<file path="config.mk">
export PLATFORM = ihp-sg13g2
export DESIGN_NAME = addr4u_fault_monitor
export DESIGN_NICKNAME = d
export VERILOG_FILES = /design/src/rtl/addr4u_mon_pkg.sv /design/src/rtl/addr4u_sat_counter.sv /design/src/rtl/addr4u_fault_monitor.sv
export SDC_FILE = /design/constraint.sdc
export NUM_CORES = 1
export LEC_CHECK = 0
export BUFFER_PORTS_ARGS = -buffer_cell sg13g2_buf_4
export CORE_MARGIN = 20
export CORE_UTILIZATION = 55
export DETAILED_ROUTE_END_ITERATION = 6
export PLACE_DENSITY = 0.82
export SLEW_MARGIN = 40
export SYNTH_ARGS = -nofsm -noshare
export SYNTH_HDL_FRONTEND = slang
export SYNTH_HIERARCHICAL = 1
export SYNTH_SLANG_ARGS = --single-unit
</file>
<file path="constraint.sdc">
create_clock -name clk -period 2.25 [get_ports clk]
set_clock_uncertainty 0.1 [all_clocks]
set_input_delay 0.45 -clock clk [delete_from_list [all_inputs] [get_ports clk]]
set_output_delay 0.45 -clock clk [all_outputs]
set_load 0.03 [all_outputs]
</file>
<file path="src/rtl/addr4u_mon_pkg.sv">
// Shared types and constants for the 4-bit adder fault monitor.
// Holds the FSM state encoding, datapath widths and settle-time limits.
package addr4u_mon_pkg;

  localparam int unsigned OP_W       = 4;
  localparam int unsigned SUM_W      = 5;
  localparam int unsigned SETTLE_MIN = 1;
  localparam int unsigned SETTLE_MAX = 15;
  localparam int unsigned SETTLE_W   = 4;

  typedef enum logic [1:0] {
    StIdle   = 2'd0,
    StSettle = 2'd1,
    StReport = 2'd2
  } state_e;

  // Reference sum, widened so the carry-out is kept.
  function automatic logic [SUM_W-1:0] golden_sum(input logic [OP_W-1:0] a,
                                                  input logic [OP_W-1:0] b);
    return SUM_W'(a) + SUM_W'(b);
  endfunction

  // Out-of-range settle times are pinned to the nearest legal value.
  function automatic logic [SETTLE_W-1:0] clamp_settle(input int unsigned cycles);
    if (cycles < SETTLE_MIN) begin
      return SETTLE_W'(SETTLE_MIN);
    end
    if (cycles > SETTLE_MAX) begin
      return SETTLE_W'(SETTLE_MAX);
    end
    return SETTLE_W'(cycles);
  endfunction

endpackage

</file>
<file path="src/rtl/addr4u_sat_counter.sv">
// Saturating up-counter with synchronous clear; clear wins over increment.
// Sticks at all-ones instead of wrapping.
module addr4u_sat_counter #(
  parameter int unsigned CNT_W = 16
) (
  input  logic             clk_i,
  input  logic             rst_ni,
  input  logic             inc_i,
  input  logic             clr_i,
  output logic [CNT_W-1:0] count_o
);

  logic [CNT_W-1:0] cnt_q, cnt_d;

  always_comb begin
    cnt_d = cnt_q;
    if (clr_i) begin
      cnt_d = '0;
    end else if (inc_i && (cnt_q != {CNT_W{1'b1}})) begin
      cnt_d = cnt_q + CNT_W'(1);
    end
  end

  always_ff @(posedge clk_i) begin
    if (!rst_ni) begin
      cnt_q <= '0;
    end else begin
      cnt_q <= cnt_d;
    end
  end

  assign count_o = cnt_q;

endmodule

</file>
<file path="src/rtl/addr4u_fault_monitor.sv">
// Drives operand pairs into an external 4-bit adder, samples its result after a
// settle time and flags/counts mismatches against a golden sum.
module addr4u_fault_monitor
  import addr4u_mon_pkg::*;
#(
  parameter int unsigned SETTLE_CYCLES = 1,
  parameter int unsigned CNT_W         = 16
) (
  input  logic              clk,
  input  logic              rst_n,
  input  logic              in_valid,
  output logic              in_ready,
  input  logic [OP_W-1:0]   in_a,
  input  logic [OP_W-1:0]   in_b,
  output logic [OP_W-1:0]   dut_a,
  output logic [OP_W-1:0]   dut_b,
  input  logic [SUM_W-1:0]  dut_sum,
  output logic              out_valid,
  input  logic              out_ready,
  output logic [SUM_W-1:0]  out_sum,
  output logic [SUM_W-1:0]  out_golden,
  output logic              out_err,
  output logic [CNT_W-1:0]  vec_count,
  output logic [CNT_W-1:0]  err_count,
  output logic              sticky_err,
  input  logic              clr_counts
);

  localparam logic [SETTLE_W-1:0] SettleLoad = clamp_settle(SETTLE_CYCLES);

  state_e              state_q;
  logic [SETTLE_W-1:0] settle_q;
  logic                sticky_q;
  logic                res_hs;
  logic                vec_inc;
  logic                err_inc;

  // rst_n gates in_ready so nothing is accepted while reset is held.
  assign in_ready  = rst_n & (state_q == StIdle);
  assign out_valid = (state_q == StReport);
  assign res_hs    = out_valid & out_ready;
  assign vec_inc   = res_hs & ~clr_counts;
  assign err_inc   = vec_inc & out_err;

  // out_golden is loaded at accept; it is only observed once out_valid rises.
  always_ff @(posedge clk) begin
    if (!rst_n) begin
      state_q    <= StIdle;
      settle_q   <= '0;
      dut_a      <= '0;
      dut_b      <= '0;
      out_sum    <= '0;
      out_golden <= '0;
      out_err    <= 1'b0;
    end else begin
      case (state_q)
        StIdle: begin
          if (in_valid) begin
            dut_a      <= in_a;
            dut_b      <= in_b;
            out_golden <= golden_sum(in_a, in_b);
            settle_q   <= SettleLoad;
            state_q    <= StSettle;
          end
        end
        StSettle: begin
          if (settle_q == SETTLE_W'(1)) begin
            out_sum <= dut_sum;
            out_err <= (dut_sum != out_golden);
            state_q <= StReport;
          end else begin
            settle_q <= settle_q - SETTLE_W'(1);
          end
        end
        StReport: begin
          if (out_ready) begin
            state_q <= StIdle;
          end
        end
        default: state_q <= StIdle;
      endcase
    end
  end

  always_ff @(posedge clk) begin
    if (!rst_n) begin
      sticky_q <= 1'b0;
    end else if (clr_counts) begin
      sticky_q <= 1'b0;
    end else if (err_inc) begin
      sticky_q <= 1'b1;
    end
  end

  assign sticky_err = sticky_q;

  addr4u_sat_counter #(
    .CNT_W (CNT_W)
  ) u_vec_cnt (
    .clk_i   (clk),
    .rst_ni  (rst_n),
    .inc_i   (vec_inc),
    .clr_i   (clr_counts),
    .count_o (vec_count)
  );

  addr4u_sat_counter #(
    .CNT_W (CNT_W)
  ) u_err_cnt (
    .clk_i   (clk),
    .rst_ni  (rst_n),
    .inc_i   (err_inc),
    .clr_i   (clr_counts),
    .count_o (err_count)
  );

endmodule

</file>
# Word-level counts from Yosys, hierarchy flattened
# Cells that the tools add are included.
op_classes:
  add_sub_neg: 4
  n_mux: 7
  n_eq_ne: 10
  bitwise: 6
  n_reduce_logical: 9
op_table:
  columns: ["operator", "count"]
  rows:
  - ["$add A16 B1 Y16 const B", 2]
  - ["$ne A16 B16 Y1 const B", 2]
  - ["$mux W4", 2]
  - ["$pmux W4 S2", 1]
  - ["$mux W2", 3]
  - ["$ne A2 B2 Y1 const B", 3]
  - ["$pmux W2 S3", 1]
  - ["$reduce_and A3 Y1", 2]
  - ["$add A4 B4 Y5", 1]
  - ["$ne A5 B5 Y1", 1]
  - ["$and A1 B1 Y1", 4]
  - ["$eq A4 B1 Y1 const B", 1]
  - ["$reduce_and A2 Y1", 2]
  - ["$sub A4 B1 Y4 const B", 1]
  - ["$eq A2 B1 Y1 const B", 1]
  - ["$eq A2 B2 Y1 const B", 1]
  - ["$logic_and A1 B1 Y1", 2]
  - ["$logic_not A2 Y1", 1]
  - ["$ne A2 B1 Y1 const B", 1]
  - ["$not A1 Y1", 2]
  - ["$reduce_bool A2 Y1", 1]
  - ["$reduce_or A2 Y1", 1]
word_totals:
  register_bits: 58
  wordCells: 46
  in_bits: 18

# Depth between registers and ports, before layout
# Gate-level depths: netlist (run 1).
logic_depth:
  ltp_word: 5
  depth_mapped: 9
  mapped_depth_nobuf: 8

# Hierarchy
# Netlist (run 1), hierarchy kept.
modules_own_cells:
  columns: ["module", "cells_each", "n_inst", "area_per_inst_um2"]
  rows:
  - ["addr4u_sat_counter", 95, 2, 1578.5]
  - ["addr4u_fault_monitor", 139, 1, 2460.0]

# Worst setup path before layout (run 1)
# Ideal clock, no wire load.
synth_path:
  path_kind: "reg-to-reg"
  start: "register state_q[1]"
  end: "register u_err_cnt.cnt_q[10] (netlist: u_err_cnt/count_o[10])"
  t_arrival_ns: 1.684
  stages_incl_launch_ff: 10
  setup_slack_ns: 0.348
  n_path_buf: 1
  required_time_ns: 2.032
  cell_sequence: "dfrbpq_1 > nor2b_1 > nand2_1 > nor2_1 > and2_1 > nand3_1 > buf_1 > nor3_2 > nand4_1 > mux2_1"
synth_via:
  elab_chain_len: 5
synth_rtl:
  columns: ["item", "line_no", "source"]
  rows:
  - ["start, declared", "addr4u_fault_monitor.sv:31", "state_e state_q;"]
  - ["start signal, assigned", "addr4u_fault_monitor.sv:48", "state_q <= StIdle;"]
  - ["start signal, assigned", "addr4u_fault_monitor.sv:63", "state_q <= StSettle;"]
  - ["start signal, assigned", "addr4u_fault_monitor.sv:70", "state_q <= StReport;"]
  - ["$eq A2 B2 Y1", "addr4u_fault_monitor.sv:40", "assign out_valid = (state_q == StReport);"]
  - ["named net out_valid", "addr4u_fault_monitor.sv:18", "output logic out_valid,"]
  - ["$and A1 B1 Y1", "addr4u_fault_monitor.sv:41", "assign res_hs = out_valid & out_ready;"]
  - ["$and A1 B1 Y1", "addr4u_fault_monitor.sv:42", "assign vec_inc = res_hs & ~clr_counts;"]
  - ["named net vec_inc", "addr4u_fault_monitor.sv:35", "logic vec_inc;"]
  - ["$and A1 B1 Y1", "addr4u_fault_monitor.sv:43", "assign err_inc = vec_inc & out_err;"]
  - ["named net err_inc", "addr4u_fault_monitor.sv:36", "logic err_inc;"]
  - ["$logic_and A1 B1 Y1", "addr4u_sat_counter.sv:19", "end else if (inc_i && (cnt_q != {CNT_W{1'b1}})) begin"]
  - ["end signal, assigned", "addr4u_sat_counter.sv:28", "cnt_q <= cnt_d;"]
  - ["end, declared", "addr4u_sat_counter.sv:13", "logic [CNT_W-1:0] cnt_q, cnt_d;"]
# The timed path passes the listed nets, and every way through them passes these cells.
# A chain may end at the register's enable or synchronous reset.

# Final worst setup path (run 1)
layout_path:
  start: "register state_q[1]"
  end: "register u_err_cnt.cnt_q[15] (netlist: u_err_cnt/count_o[15])"
layout_via:
  elab_chain_len: 5
layout_rtl:
  columns: ["item", "line_no"]
  rows:
  - ["$eq A2 B2 Y1", "addr4u_fault_monitor.sv:40"]
  - ["$and A1 B1 Y1", "addr4u_fault_monitor.sv:41"]
  - ["$and A1 B1 Y1", "addr4u_fault_monitor.sv:42"]
  - ["named net vec_inc", "addr4u_fault_monitor.sv:35"]
  - ["$and A1 B1 Y1", "addr4u_fault_monitor.sv:43"]
  - ["named net err_inc", "addr4u_fault_monitor.sv:36"]
  - ["$logic_and A1 B1 Y1", "addr4u_sat_counter.sv:19"]
# The timed path passes the listed nets, and every way through them passes these cells.

==> results_dict.tcl, run 1 <==
set metrics [dict create \
    grt_use_total_pct 7.787 \
    rsz0062_at_grt "no" \
    areaGrowthSynthToFinish_pct 32.85 \
    leakagePower_nw 201.4 \
    final_common_cell "buf_4" \
    internal-power_mw 2.085 \
    slew_viol_final 0 \
    grt_pass1_wl_mm 17.04 \
    grt_remaining_overflow 0 \
    power_frac_clock_pct 33.5 \
    cts_buffers 17 \
    postSynthAreaPerCell_sq_um 17.07 \
    initial_utilization_pct 56.70 \
    place_ws_ps 375.9 \
    syn_inst 329 \
    period_minus_slack_ps 1929 \
    drtIter0Drc 208 \
    seq_area_frac_synth_pct 50.58 \
    viasPerCell 5.622 \
    clock-sinks 58 \
    antenna_found_initial 0 \
    sw_frac_of_total_pct 17.40 \
    worst_r2r_endpoint "u_err_cnt/count_o[15]$_SDFFE_PP0P_" \
    min_period_over_period_pct 85.74 \
    fin_ws_ps 320.9 \
    yosys_warnings 5 \
    ys_types 32 \
    synthSimpleGateAreaFrac_pct 27.71 \
    tightest_slew_ps 418.5 \
    grt_pass1_vias 2651 \
    clock-root-buffer "buf_4" \
    hold_path_class "input pin to register" \
    clk_pin_slew_ps 30 \
    wl_per_cell_microns 22.80 \
    place_congestion 0.4913 \
    n_tap_cell 0 \
    vias 2710 \
    die_y_microns 141.1 \
    synth_mux_area_share_pct 4.199 \
    netSwitchingPower_mw 0.4391 \
    synth_comb_area_leader "simple AND/OR/NAND/NOR gates" \
    drc 0 \
    drt_wl_total_mm 10.99 \
    fmax_ghz 0.5184 \
    r2r_setup_slack_ps 320 \
    status "finished with violations" \
    syn_area_sq_um 5617 \
    arrival_ps 2020 \
    dr.pass1.iters 4 \
    failed_checks "max-fanout violations" \
    coreArea_sq_um 9907 \
    clock_latency_ps 330 \
    route.metal4.wl_microns 259 \
    p_total_mw 2.524 \
    synth_xor_area_share_pct 4.393 \
    p_comb_share_pct 8.4 \
    hold_viol 0 \
    endpoint_kind "register" \
    cap_violations 0 \
    dieArea_sq_um 19900 \
    setup-tns-final_ps 0 \
    drv_fanout 1 \
    cp_max_fo 7 \
    drive_gt1_share_pct 20.33 \
    startpoint "state_q[1]$_SDFFE_PN0P_" \
    start_kind "register" \
    die_x_microns 141.1 \
    critPathRequiredTime_ps 2340 \
    endpoint "u_err_cnt/count_o[15]$_SDFFE_PP0P_" \
    hpwl_mm 8.703 \
    cts_buffer_depth 2 \
    ant_nets 0 \
    h-tree-depth 4 \
    layout.cells.most_common_list "72 x buf_4, 58 x dfrbpq_1, 58 x tiehi" \
    vdd_drop_max_uv 3823 \
    r2r-start "state_q[1]$_SDFFE_PN0P_" \
    slew_headroom_pct 83.31 \
    dr_wl_metal3_mm 4.239 \
    cts_hold_buf 0 \
    seqPwrFrac_pct 58.2 \
    path_class "register to register" \
    p_per_area_nw_per_um2 338.2 \
    fin_nets 496 \
    ios 72 \
    rows 26 \
    ys_ff_latch 58 \
    cts_tree "done" \
    n_antenna_cell 0 \
    io_buffer_count 71 \
    cts_resized 0 \
    setup_viol 0 \
    wl_metal2_mm 6.492 \
    grt_start_max_net_pins 17 \
    synth_compound_area_share_pct 9.555 \
    postCtsSetupRepairBufs 0 \
    rr_worst_depth 9 \
]
## power groups by stage
stage	logic, mW	registers [mW]	clock network [mW]
2_1_floorplan	0.112	1.50	0
3_3_place_gp	0.205	1.48	0
3_5_place_dp	0.210	1.48	0
4_1_cts	0.212	1.47	0.858
5_1_grt	0.231	1.47	0.900
6_report	0.211	1.47	0.845
## registers in the layout, summed over array words and instances, names as in the netlist
register	cells
u_err_cnt/count_o	16
u_vec_cnt/count_o	16
sticky_err	1
dut_b	4
settle_q	4
dut_a	4
out_golden	5
out_sum	5
state_q	2
out_err	1
## layer usage
layer / vias to the layer above / GRT usage, % / part of all wire (%)
Metal2: 1193 / 22.34 / 59
Metal3: 60 / 10.38 / 39
Metal1: 1457 / - / -
Metal5: - / 0 / 0
Metal4: 0 / 0 / 2.4
## synthesized netlist by cell type
cell type | count | area share [%]
xnor2_1 | 9 | 2.3
inv_1 | 11 | 1.1
a22oi_1 | 9 | 1.7
nand3_1 | 29 | 4.7
or2_1 | 4 | 0.65
nand4_1 | 10 | 1.9
nand2b_1 | 8 | 1.3
or3_1 | 6 | 1.4
nor3_1 | 11 | 1.8
nor4_2 | 4 | 1.6
and4_1 | 2 | 0.52
nand2_1 | 15 | 1.9
and3_1 | 6 | 1.4
mux2_1 | 13 | 4.2
nor2b_1 | 6 | 0.97
buf_8 | 1 | 0.42
nor2_1 | 23 | 3.0
a21oi_1 | 33 | 5.3
buf_1 | 7 | 0.90
a221oi_1 | 1 | 0.26
nand3b_1 | 2 | 0.45
nor3_2 | 4 | 1.2
nor2_2 | 1 | 0.19
nor4_1 | 5 | 0.97
nor2b_2 | 1 | 0.23
tiehi | 3 | 0.39
a21o_1 | 2 | 0.45
xor2_1 | 8 | 2.1
and2_1 | 23 | 3.7
dfrbpq_1 | 58 | 51
o21ai_1 | 11 | 1.8
buf_4 | 3 | 0.78
## cell type report
class,instances,area (sq um)
Tie cell,58,420.9
Inverter,11,59.88
Multi-Input combinational cell,246,2576
Clock buffer,17,391.9
Fill cell,448,2444
Sequential cell,58,2841
Timing Repair Buffer,86,1139
Clock inverter,6,32.66
## worst min path at each step
stage | startpoint | end | cells past startpoint
5_1_grt | clr_counts | sticky_err$_SDFFE_PP0P_ | 2
6_report | clr_counts | sticky_err$_SDFFE_PP0P_ | 2
3_3_place_gp | dut_b[3]$_SDFFE_PN0P_ | dut_b[3]$_SDFFE_PN0P_ | 2
4_1_cts | clr_counts | sticky_err$_SDFFE_PP0P_ | 2
3_5_place_dp | dut_b[3]$_SDFFE_PN0P_ | dut_b[3]$_SDFFE_PN0P_ | 2
2_1_floorplan | state_q[1]$_SDFFE_PN0P_ | state_q[0]$_SDFFE_PN0P_ | 1
## through the flow
stage / area, sq um / instances / hold slack [ps] / util (%)
after floorplan: 6017 / 384 / 214.9 / -
after global placement: 7038 / 459 / 198.6 / 71.04
after detailed placement: 7038 / 459 / 199.0 / 71.04
after CTS: 7463 / 482 / 167.1 / 75.33
after global routing: 7463 / 482 / 158.2 / 75.33
final: 7463 / 482 / 174.5 / 75.33
## critical path, stage by stage (launching register included)
cell and delay (ps):
dfrbpq_1 250, nor2b_1 240, nand2_1 100, nor2_1 170, and2_1 170, nand3_1 170, nor3_2 160, buf_1 180
nand3_1 140, a21oi_1 120
## kinds of logic (layout without fill, tap and decap cells)
| logic type | Yosys count | in the layout |
|---|---|---|
| compound gates | 56 | 56 |
| xor+xnor | 17 | 17 |
| buf+inv | 22 | 120 |
| flops | 58 | 58 |
| mux | 13 | 13 |
| other cells | 3 | 58 |
| simple gates | 160 | 160 |
(Power assumes the default switching activity.)
==> run 2: changes to the inputs <==
Settings changed: RECOVER_POWER from default to 25.
==> results_dict.tcl, run 2 (same netlist as run 1, synthesis figures left out) <==
set metrics [dict create \
    p_per_area_nw_per_um2 343.1 \
    wl_per_cell_microns 22.87 \
    io_buffer_count 71 \
    cap_violations 0 \
    cts_buffers 17 \
    multi_input_area_sq_um 2569 \
    busiest_layer "Metal2" \
    grt_pass1_wl_mm 17.04 \
    endpoint_kind "register" \
    areaGrowthSynthToFinish_pct 30.39 \
    grt_remaining_overflow 0 \
    cts_buffer_depth 2 \
    slew_viol_final 0 \
    drt_wl_total_mm 11.02 \
    die_x_microns 141.1 \
    clk_pin_slew_ps 30 \
    gr-usage-metal2_pct 22.34 \
    arrival_ps 1990 \
    vdd_drop_max_uv 3823 \
    metal3_usage_pct 10.38 \
    place_congestion 0.4913 \
    hold_path_class "input pin to register" \
    use_metal4_pct 0 \
    drive_gt1_share_pct 16.18 \
    layout.cells.most_common_list "58 x dfrbpq_1, 58 x tiehi, 54 x buf_4" \
    failed_checks "max-fanout violations" \
    status "finished with violations" \
    grt_start_max_net_pins 17 \
    dieArea_sq_um 19900 \
    clock-root-buffer "buf_4" \
    ios 72 \
    drtIter0Drc 191 \
    coreArea_sq_um 9907 \
    period_minus_slack_ps 1898 \
    drv_fanout 1 \
    leakagePower_nw 205.2 \
    cts_resized 0 \
    grt_use_total_pct 7.787 \
    clock-sinks 58 \
    cp_max_fo 7 \
    dr.pass1.iters 4 \
    hold_viol 0 \
    h-tree-depth 4 \
    place_ws_ps 375.9 \
    slew_headroom_pct 83.37 \
    critPathRequiredTime_ps 2350 \
    rows 26 \
    fin_util_pct 73.94 \
    setup-tns-final_ps 0 \
    fillCellCount 460 \
    n_tap_cell 0 \
    initial_utilization_pct 56.70 \
    postCtsSetupRepairBufs 0 \
    n_antenna_cell 0 \
    min_period_over_period_pct 84.37 \
    rsz0062_at_grt "no" \
    vias 2713 \
    cts_hold_buf 0 \
    viasPerCell 5.629 \
    drc 0 \
    fin_ws_ps 351.7 \
    tightest_slew_ps 416.9 \
    setup_viol 0 \
    seq_area_sq_um 2841 \
    ant_nets 0 \
    fmax_ghz 0.5268 \
    grt_pass1_vias 2651 \
    fin_nets 496 \
    clock_latency_ps 330 \
    start_kind "register" \
    path_class "register to register" \
    hpwl_mm 8.703 \
    cts_tree "done" \
    antenna_found_initial 0 \
    die_y_microns 141.1 \
]
## run 2: cell types whose count changed in the layout (fill, tap and decap cells not counted)
cell and delta:
nor2_1 +1, nor2b_2 -1, nor2b_1 +1, buf_4 -18, buf_1 +18, nor2_2 -1
## run 2: cell type report
| class | count | share of cell area (%) |
|---|---|---|
| multi-input combinational | 246 | 35.08 |
| sequential | 58 | 38.79 |
| clock buffer | 17 | 5.351 |
| inverter | 11 | 0.8174 |
| timing repair buffer | 86 | 13.77 |
| tie | 58 | 5.747 |
| clock inverter | 6 | 0.4459 |
## run 2: path summary, 6_finish.rpt
check,end,slack (ps),cells past startpoint,start
min,sticky_err$_SDFFE_PP0P_,170,2,clr_counts
min reg2reg,dut_b[3]$_SDFFE_PN0P_,200,2,dut_b[3]$_SDFFE_PN0P_
max,u_err_cnt/count_o[15]$_SDFFE_PP0P_,350,9,state_q[1]$_SDFFE_PN0P_
max reg2reg,u_err_cnt/count_o[15]$_SDFFE_PP0P_,350,9,state_q[1]$_SDFFE_PN0P_
## run 2: through the flow
step | power, mW | area [sq um] | hold slack [ps] | cells
6_report | 2.513 | 7325 | 173.8 | 482
5_1_grt | 2.590 | 7325 | 158.2 | 482
4_1_cts | 2.538 | 7463 | 167.1 | 482
3_5_place_dp | 1.692 | 7038 | 199.0 | 459
3_3_place_gp | 1.686 | 7038 | 198.6 | 459
2_1_floorplan | 1.611 | 6017 | 214.9 | 384
## run 2: worst max-delay path, stage by stage (launching register included)
cell and delay [ps]:
dfrbpq_1 240, nor2b_1 240, nand2_1 100, nor2_1 170, and2_1 170, nand3_1 170
nor3_2 160, buf_1 180, nand3_1 140, a21oi_1 100
## run 2: routing by layer
layer   wire length [microns]  share of wire [%]
Metal2                   6432                 58
Metal3                   4272                 39
Metal4                    315                2.9
Metal5                      0                  0
## run 2: where the power goes
group          total [mW]  internal, mW  switching [mW]
Sequential           1.47          1.45          0.0207
Clock               0.845         0.542           0.303
Combinational       0.200        0.0852           0.115
==> run 3: changes to the inputs <==
Settings changed: ABC_AREA from default to 1, CORE_UTILIZATION 55 to 50, PLACE_DENSITY 0.82 to 0.78.
Clock period 2.25 ns to 1.7 ns, I/O delays scaled along.
==> results_dict.tcl, run 3 <==
set metrics [dict create \
    status "finished with violations" \
    failed_checks "max-fanout violations" \
    cts_buffer_depth 2 \
    h-tree-depth 4 \
    arrival_ps 1730 \
    vdd_drop_max_uv 8609 \
    antenna_found_initial 0 \
    final_common_cell "nand2_1" \
    holdWs_ps 69.75 \
    ys_top_cells_by_area "dfrbpq_1 50%, nand2_1 9.3%, a21oi_1 6.7%, inv_1 4.7%, nand3_1 4.3%" \
    cts_tree "done" \
    ys_ff_latch 58 \
    synth_common_cells "73 x nand2_1, 58 x dfrbpq_1, 49 x inv_1" \
    grt_start_max_net_pins 17 \
    die_x_microns 147.0 \
    fin_nets 576 \
    rr_worst_depth 12 \
    hold_path_class "input pin to register" \
    seq_area_frac_synth_pct 49.62 \
    worst_r2r_endpoint "u_err_cnt/count_o[0]$_SDFFE_PP0P_" \
    clock-root-buffer "buf_4" \
    n_antenna_cell 0 \
    drv_fanout 1 \
    hold_end "sticky_err$_SDFFE_PP0P_" \
    coreArea_sq_um 10880 \
    drt_wl_total_mm 11.30 \
    multi_input_area_sq_um 2386 \
    clock-sinks 58 \
    r2r_setup_slack_ps 70 \
    slew_viol_final 0 \
    place_inst 529 \
    grt_use_total_pct 7.121 \
    holdCritStartpoint "clr_counts" \
    critPathRequiredTime_ps 1800 \
    die_y_microns 147.0 \
    grt_remaining_overflow 0 \
    grt_pass1_wl_mm 17.27 \
    rows 27 \
    yosys_warnings 5 \
    cts_buffers 17 \
    syn_area_sq_um 5726 \
    n_tap_cell 0 \
    yosysTopAreaCellShare_pct 49.62 \
    postSynthAreaPerCell_sq_um 14.83 \
    areaGrowthSynthToFinish_pct 34.22 \
    viasPerCell 5.030 \
    startpoint "u_err_cnt/count_o[1]$_SDFFE_PP0P_" \
    period_minus_slack_ps 1632 \
    dr.pass1.iters 4 \
    p_per_area_nw_per_um2 432.9 \
    leakagePower_nw 239.9 \
    seq_area_sq_um 2847 \
    ys_types 26 \
    drc 0 \
    hold_viol 0 \
    ios 72 \
    fmax_ghz 0.6126 \
    hold_path_depth 2 \
    vias 2827 \
    start_kind "register" \
    drtIter0Drc 144 \
    synthFlopType "dfrbpq_1" \
    yosys.area.top_type "dfrbpq_1" \
    tightest_slew_ps 264.5 \
    syn_inst 386 \
    endpoint_kind "register" \
    final_cells 562 \
    synth.most_common_cell "nand2_1" \
    cts_hold_buf 0 \
    ant_nets 0 \
    hpwl_mm 9.007 \
    clock_latency_ps 330 \
    dieArea_sq_um 21610 \
    path_class "register to register" \
    clk_pin_slew_ps 30 \
    fillCellCount 560 \
    place_congestion 0.5174 \
    initial_utilization_pct 52.65 \
    layout.cells.most_common_list "71 x nand2_1, 65 x buf_4, 58 x tiehi" \
    rsz0062_at_grt "yes" \
    min_period_over_period_pct 96.02 \
    cp_max_fo 6 \
    setup_viol 0 \
    io_buffer_count 71 \
    wl_per_cell_microns 20.10 \
    drive_gt1_share_pct 21.71 \
    cap_violations 0 \
    grt_pass1_vias 2824 \
    slew_headroom_pct 89.45 \
    r2r-start "u_err_cnt/count_o[1]$_SDFFE_PP0P_" \
]
## run 3: cell count changes in the layout (fill, tap and decap cells not counted), sizes merged, moves of 8 or more
cell   before  now
a22oi       9    0
o21ai      11   21
buf       103  126
and2       23    2
a21oi      33   44
inv        17   62
mux2       13    0
nand2      15   80
nand4      10    2
## run 3: critical path, stage by stage (launching register included)
cell and delay, ps:
dfrbpq_2 200, nand2_2 80, nor3_2 110, nand4_1 160, nor3_2 130, nand3_1 130, nor3_2 130, nand3_1 100
buf_4 100, buf_2 100, nand3_1 60, nand2_1 60, nor2_1 60
## run 3: worst max path at each step
stage,end,slack [ps],cells past startpoint
after floorplan,u_err_cnt/count_o[5]$_SDFFE_PP0P_,20,11
after global placement,u_vec_cnt/count_o[7]$_SDFFE_PP0P_,40,7
after detailed placement,u_vec_cnt/count_o[7]$_SDFFE_PP0P_,10,7
after CTS,u_vec_cnt/count_o[13]$_SDFFE_PP0P_,90,11
after global routing,u_vec_cnt/count_o[11]$_SDFFE_PP0P_,-60,11
final,u_err_cnt/count_o[0]$_SDFFE_PP0P_,70,12
## run 3: cell families after synthesis
kind of cell              Yosys count  share of synthesized area (%)
AOI/OAI and AO/OA                  65                          10.49
xor gates and xnor gates           19                          4.816
and+or+nand+nor                   174                          25.92
other                               3                         0.3802
buffers and inverters              67                          8.777
DFF                                58                          49.62
## run 3: timing repair
action,4_1_cts,5_1_grt
resized for setup,0,17
endpoints found under the setup margin,0,20
setup buffers,0,10
## run 3: final cells by class
class | instances | share of cell area [%]
Timing Repair Buffer | 109 | 16.64
Clock buffer | 17 | 5.099
Multi-Input combinational cell | 258 | 31.04
Inverter | 56 | 4.273
Tie cell | 58 | 5.477
Sequential cell | 58 | 37.04
Clock inverter | 6 | 0.4249
## run 3: through the flow
| step | setup WS (ps) | instance area, sq um | utilization (%) | setup TNS (ps) | power [mW] |
|---|---|---|---|---|---|
| 6_report | 67.62 | 7686 | 70.67 | 0 | 3.327 |
| 5_1_grt | -62.66 | 7686 | 70.67 | -501.7 | 3.435 |
| 4_1_cts | 91.73 | 7626 | 70.12 | 0 | 3.356 |
| 3_5_place_dp | 13.12 | 7201 | 66.22 | 0 | 2.233 |
| 3_3_place_gp | 36.06 | 7201 | 66.22 | 0 | 2.223 |
| 2_1_floorplan | 23.41 | 6125 | - | 0 | 2.124 |
## run 3: power by group
part           switching [mW]  internal [mW]
logic                   0.161          0.104
clock network           0.403          0.717
registers              0.0262           1.91
## run 3: metal layers
| metal | wire length [microns] | track usage (%) |
|---|---|---|
| Metal2 | 6455 | 18.19 |
| Metal3 | 4681 | 11.14 |
| Metal5 | 0 | 0 |
| Metal4 | 159 | 0 |
